File: config.mk
export PLATFORM = ihp-sg13g2
export DESIGN_NAME = ber_window_meter
export DESIGN_NICKNAME = d
export VERILOG_FILES = /design/src/rtl/ber_window_meter_pkg.sv /design/src/rtl/ber_seq_divider.sv /design/src/rtl/ber_window_meter.sv
export SDC_FILE = /design/constraint.sdc
export NUM_CORES = 2
export LEC_CHECK = 0
export BUFFER_PORTS_ARGS = -buffer_cell sg13g2_buf_2
export CORE_MARGIN = 24
export CORE_UTILIZATION = 50
export DETAILED_ROUTE_END_ITERATION = 7
export PLACE_DENSITY = 0.69
export SYNTH_ARGS = -nofsm -noshare
export SYNTH_HDL_FRONTEND = slang
export SYNTH_SLANG_ARGS = --single-unit
File: constraint.sdc
create_clock -name CLK -period 6.2 [get_ports CLK]
set_clock_uncertainty 0.1 [all_clocks]
set_input_delay 0.31 -clock CLK [delete_from_list [all_inputs] [get_ports CLK]]
set_output_delay 0.31 -clock CLK [all_outputs]
set_load 0.02 [all_outputs]
File: src/rtl/ber_window_meter_pkg.sv
`default_nettype none
// ============================================================================
// Module   : ber_window_meter_pkg
// Brief    : Shared constants, FSM encoding and 8-bit popcount for the BER meter
// Revision : 1.0
// ============================================================================
package ber_window_meter_pkg;

    localparam logic [63:0] RATE_SCALE = 64'd1_000_000_000;

    typedef enum logic [1:0] {
        ST_IDLE = 2'd0,
        ST_LOAD = 2'd1,
        ST_DIV  = 2'd2,
        ST_DONE = 2'd3
    } state_t;

    function automatic logic [3:0] popcount8(input logic [7:0] v);
        logic [3:0] cnt;
        cnt = '0;
        for (int i = 0; i < 8; i++) begin
            cnt = cnt + {3'b000, v[i]};
        end
        return cnt;
    endfunction

endpackage
`default_nettype wire

File: src/rtl/ber_seq_divider.sv
`default_nettype none
// ============================================================================
// Module   : ber_seq_divider
// Brief    : 64/32 restoring divider, one quotient bit per cycle, 32 cycles
// Revision : 1.0
// ============================================================================
module ber_seq_divider (
    input  logic        CLK,
    input  logic        RST,
    input  logic        start,
    input  logic [63:0] dividend,
    input  logic [31:0] divisor,
    output logic        done,
    output logic [31:0] quotient
);

    logic [31:0] r_rem;
    logic [31:0] r_lo;
    logic [31:0] r_divisor;
    logic [4:0]  r_cnt;
    logic        r_busy;

    logic [32:0] w_trial;
    logic        w_ge;
    logic [31:0] w_diff;

    // Caller guarantees dividend[63:32] < divisor, so the quotient fits 32 bits
    // and the running remainder never needs more than 32 bits.
    always_comb begin
        w_trial = {r_rem, r_lo[31]};
        w_ge    = (w_trial >= {1'b0, r_divisor});
        w_diff  = w_trial[31:0] - r_divisor;
    end

    always_ff @(posedge CLK or negedge RST) begin
        if (!RST) begin
            r_rem     <= '0;
            r_lo      <= '0;
            r_divisor <= '0;
            r_cnt     <= '0;
            r_busy    <= 1'b0;
        end else if (start) begin
            r_rem     <= dividend[63:32];
            r_lo      <= dividend[31:0];
            r_divisor <= divisor;
            r_cnt     <= '0;
            r_busy    <= 1'b1;
        end else if (r_busy) begin
            r_rem <= w_ge ? w_diff : w_trial[31:0];
            r_lo  <= {r_lo[30:0], w_ge};
            r_cnt <= r_cnt + 5'd1;
            if (r_cnt == 5'd31) begin
                r_busy <= 1'b0;
            end
        end
    end

    // High during the final iteration; quotient is complete after that edge.
    assign done     = r_busy && (r_cnt == 5'd31);
    assign quotient = r_lo;

endmodule
`default_nettype wire

File: src/rtl/ber_window_meter.sv
`default_nettype none
// ============================================================================
// Module   : ber_window_meter
// Brief    : Windowed bit-error counter producing an error rate in units of 1e-9
// Revision : 1.0
// ============================================================================
module ber_window_meter
    import ber_window_meter_pkg::*;
#(
    parameter int unsigned WINDOW_BITS = 1_000_000
) (
    input  logic        CLK,
    input  logic        RST,
    input  logic        valid_i,
    input  logic [7:0]  sent_data,
    input  logic [7:0]  recv_data,
    input  logic [3:0]  number_of_bits,
    output logic [31:0] error_rate,
    output logic        valid_o,
    output logic        busy,
    output logic        overrun
);

    logic [31:0] r_bit_cnt;
    logic [31:0] r_err_cnt;
    logic [31:0] r_bit_snap;
    logic [31:0] r_err_snap;
    state_t      r_state;
    state_t      w_state_next;

    logic        w_accept;
    logic        w_close;
    logic [7:0]  w_mask;
    logic [3:0]  w_errs;
    logic [31:0] w_bit_next;
    logic [31:0] w_err_next;
    logic [63:0] w_dividend;
    logic        w_div_start;
    logic        w_div_done;
    logic [31:0] w_quotient;

    always_comb begin
        w_accept   = valid_i && (number_of_bits != 4'd0) && (number_of_bits <= 4'd8);
        w_mask     = 8'hFF >> (4'd8 - number_of_bits);
        w_errs     = popcount8((sent_data ^ recv_data) & w_mask);
        w_bit_next = r_bit_cnt + {28'd0, number_of_bits};
        w_err_next = r_err_cnt + {28'd0, w_errs};
        w_close    = w_accept && (w_bit_next >= WINDOW_BITS);
        w_dividend = {32'd0, r_err_snap} * RATE_SCALE;
    end

    // Accumulation runs regardless of the FSM; a closing beat is fully counted.
    always_ff @(posedge CLK or negedge RST) begin
        if (!RST) begin
            r_bit_cnt <= '0;
            r_err_cnt <= '0;
        end else if (w_close) begin
            r_bit_cnt <= '0;
            r_err_cnt <= '0;
        end else if (w_accept) begin
            r_bit_cnt <= w_bit_next;
            r_err_cnt <= w_err_next;
        end
    end

    always_ff @(posedge CLK or negedge RST) begin
        if (!RST) begin
            r_bit_snap <= '0;
            r_err_snap <= '0;
            overrun    <= 1'b0;
        end else if (w_close) begin
            if (r_state == ST_IDLE) begin
                r_bit_snap <= w_bit_next;
                r_err_snap <= w_err_next;
            end else begin
                overrun <= 1'b1;
            end
        end
    end

    always_ff @(posedge CLK or negedge RST) begin
        if (!RST) begin
            r_state <= ST_IDLE;
        end else begin
            r_state <= w_state_next;
        end
    end

    always_comb begin
        w_state_next = r_state;
        w_div_start  = 1'b0;
        case (r_state)
            ST_IDLE: if (w_close) w_state_next = ST_LOAD;
            ST_LOAD: begin
                w_div_start  = 1'b1;
                w_state_next = ST_DIV;
            end
            ST_DIV:  if (w_div_done) w_state_next = ST_DONE;
            ST_DONE: w_state_next = ST_IDLE;
            default: w_state_next = ST_IDLE;
        endcase
    end

    ber_seq_divider u_divider (
        .CLK      (CLK),
        .RST      (RST),
        .start    (w_div_start),
        .dividend (w_dividend),
        .divisor  (r_bit_snap),
        .done     (w_div_done),
        .quotient (w_quotient)
    );

    always_ff @(posedge CLK or negedge RST) begin
        if (!RST) begin
            error_rate <= '0;
            valid_o    <= 1'b0;
        end else begin
            valid_o <= (r_state == ST_DONE);
            if (r_state == ST_DONE) begin
                error_rate <= w_quotient;
            end
        end
    end

    assign busy = (r_state != ST_IDLE);

endmodule
`default_nettype wire

==> results.ini <==
[power]
leakage_nw = 4730
power_density_mw_per_mm2 = 63.7
p_total_mw = 4.32
max-vdd-ir-drop_uv = 5710

[timing]
slew_viol_final = 0
rsz0062_at_grt = false
drv_fanout = 0
fin_crit_ns = 5.04
hold_viol_final = 0
finalSetupTns_ns = 0
setup_viol = 0
worstMarginPinSlew_ns = 0.640
max_freq_ghz = 0.198
fin_crit_sh_pct = 81.3
hold_ws_ns = 0.181
setup_ws_ns = 1.16
slew_headroom_pct = 74.5

[detailed_routing]
drc = 0
vias = 37300
ant_nets = 0
firstDrtPassIters = 5
drt-vias-per-instance = 6.78
wl_per_cell_microns = 28.2
wl_microns = 155000
drtIter0Drc = 2295

[worst_hold_path]
min_path_cells = 2
hp-class = flip-flop to flip-flop
hp-start = overrun$_DFFE_PN0P_

[clocking]
cts_max_level = 3
clock_path_buffers = 3
tritoncts = done
cts_buffers = 43
post-cts-setup-buffers = 0
cts.sinks = 266
root_buffer = buf_16
cts.hold.buffers_added = 0
clk_latency_ns = 0.31
clk_pin_slew_ns = 0.03
cts_resized = 0

[floorplan]
num_rows = 98
taps = 0
io_pins = 58
core_area_sq_mm = 0.139
dieArea_sq_mm = 0.178
die_y_microns = 422
die_w_microns = 422
start_util_pct = 50.5

[placement]
port_buffers = 57
dpl.hpwl_microns = 129000
gp_congestion = 0.512
pre_cts_slack_ns = 1.27
place_area_sq_mm = 0.0656

[global_routing]
grt_max_degree = 9
grt_overflow = 0
antenna_found_initial = 0
grt_pass1_vias = 35400
grt_pass1_wl_microns = 236000
gr-usage-all-layers_pct = 10.9

[flow_run]
drv_cap = 0

[synth]
yosysSeqAreaShare_pct = 18.6
syn_avg_cell_area_sq_um = 12.1
synth.ff_latch_count = 266
yosysWarnings = 1
synth.cell_area_sq_mm = 0.0699
synthCells = 5779
syn_nets = 5802
ys_types = 41

[worst_setup_path]
cp.required_ns = 6.25
ff2ff_path_depth = 23
crit_start = r_err_snap[9]$_DFFE_PN0P_
crit_type = flip-flop to flip-flop
start_kind = flip-flop
path_max_fanout = 8
end_kind = flip-flop
rr_startpoint = r_err_snap[9]$_DFFE_PN0P_
worstPathArrival_ns = 5.09

[cells_and_area]
antenna_cells = 0
num-fill-cells = 8375
final_nets = 5529
layout_commonest_cell = xnor2_1
drive_above_1_share_pct = 3.45
layout_common_cells = xnor2_1 (693), o21ai_1 (680), nand2_1 (599), nor2_1 (418), a21oi_1 (415)
final_cell_area_sq_mm = 0.0678
syn2layout_area_growth_pct = -2.98
multi_input_area_sq_mm = 0.0484
seqCellArea_sq_mm = 0.0130

[run_status]
status = complete, no violations

cell usage after synthesis, drive strengths merged:
| cell type | count | share of area, % |
|---|---|---|
| nor2 | 427 | 4.5 |
| inv | 174 | 1.4 |
| nand3 | 171 | 2.2 |
| a21o | 143 | 2.6 |
| nor3 | 130 | 1.8 |
| nand2b | 147 | 1.9 |
| nand2 | 609 | 6.4 |
| mux2 | 130 | 3.4 |
| buf | 742 | 11 |
| or2 | 90 | 1.2 |
| and2 | 144 | 1.9 |
| or3 | 44 | 0.80 |
| nand3b | 22 | 0.40 |
| a221oi | 100 | 2.1 |
| and3 | 43 | 0.78 |
| nor2b | 131 | 1.7 |
| o21ai | 680 | 8.8 |
| a21oi | 440 | 5.9 |
| xor2 | 219 | 4.5 |
| nand4 | 57 | 0.89 |
| dfrbpq | 266 | 19 |
| or4 | 14 | 0.29 |
| and4 | 27 | 0.56 |
| xnor2 | 693 | 14 |
| a22oi | 98 | 1.5 |
| nor4 | 38 | 0.67 |
critical path: stages (launching register included):
cell      delay (ns)
dfrbpq_1        0.25
buf_1           0.25
buf_1           0.20
nand2_1         0.25
xnor2_1         0.33
xnor2_1         0.31
a21oi_1         0.14
o21ai_1         0.16
a22oi_1         0.20
o21ai_1         0.20
a21o_1          0.15
nand4_1         0.35
xnor2_1         0.17
xnor2_1         0.29
xor2_1          0.25
nand2_1         0.11
o21ai_1         0.25
a21oi_2         0.12
o21ai_1         0.21
a21oi_1         0.13
o21ai_1         0.15
a21oi_1         0.11
xor2_1          0.12
o21ai_1         0.09
routing by layer:
metal   part of all wire (%)  vias up  wire [microns]  GRT usage [%]
Metal1                     -    18900               -              -
Metal2                    48    17300           73900           25.3
Metal3                    46     1193           72100           18.6
Metal4                   5.8       25            8970          0.538
Metal5                  0.10        -             161              0
state kept, by name, indices dropped and copies added (netlist names), 2 cells and up:
signal,count
u_divider.r_divisor,32
u_divider.r_cnt,5
r_bit_snap,32
r_state,2
error_rate,32
r_bit_cnt,32
r_err_snap,32
u_divider.r_rem,32
r_err_cnt,32
u_divider.quotient,32
logic make-up after synthesis:
kind of cell,count (synthesis),share of synthesized area [%]
flip-flops,266,18.6
XOR/XNOR,912,18.9
buffers and inverters,916,12.1
AO/OA/AOI/OAI,1461,20.9
multiplexers,130,3.38
AND/OR/NAND/NOR,2094,26.0
worst paths after layout:
check                                                   to  slack [ns]
hold / removal                         overrun$_DFFE_PN0P_        0.18
setup / recovery           u_divider.r_rem[25]$_DFFE_PN0P_        1.16
setup reg to reg           u_divider.r_rem[25]$_DFFE_PN0P_        1.16
max in group asynchronous        r_bit_cnt[25]$_DFFE_PN0P_        4.28
min in group asynchronous       r_err_snap[13]$_DFFE_PN0P_        0.26
hold reg to reg                        overrun$_DFFE_PN0P_        0.18
through the flow:
step,instances,utilization [%]
detailed placement,5461,47.3
finish,5511,49.0
floorplan,5779,-
CTS,5511,49.0
global placement,5461,47.3
global route,5511,49.0
report_power, final:
group / internal (mW) / switching [mW]
sequential: 2.29 / 0.0276
combinational: 0.0794 / 0.169
clock: 1.17 / 0.578
cell type report:
type	instances	share of cell area, %
clock buffers	50	3.34
inverters	174	1.41
multi-input cells	4597	71.3
flip-flops and latches	266	19.2
repair buffers	424	4.69
Power figures use the tool's default switching activity.
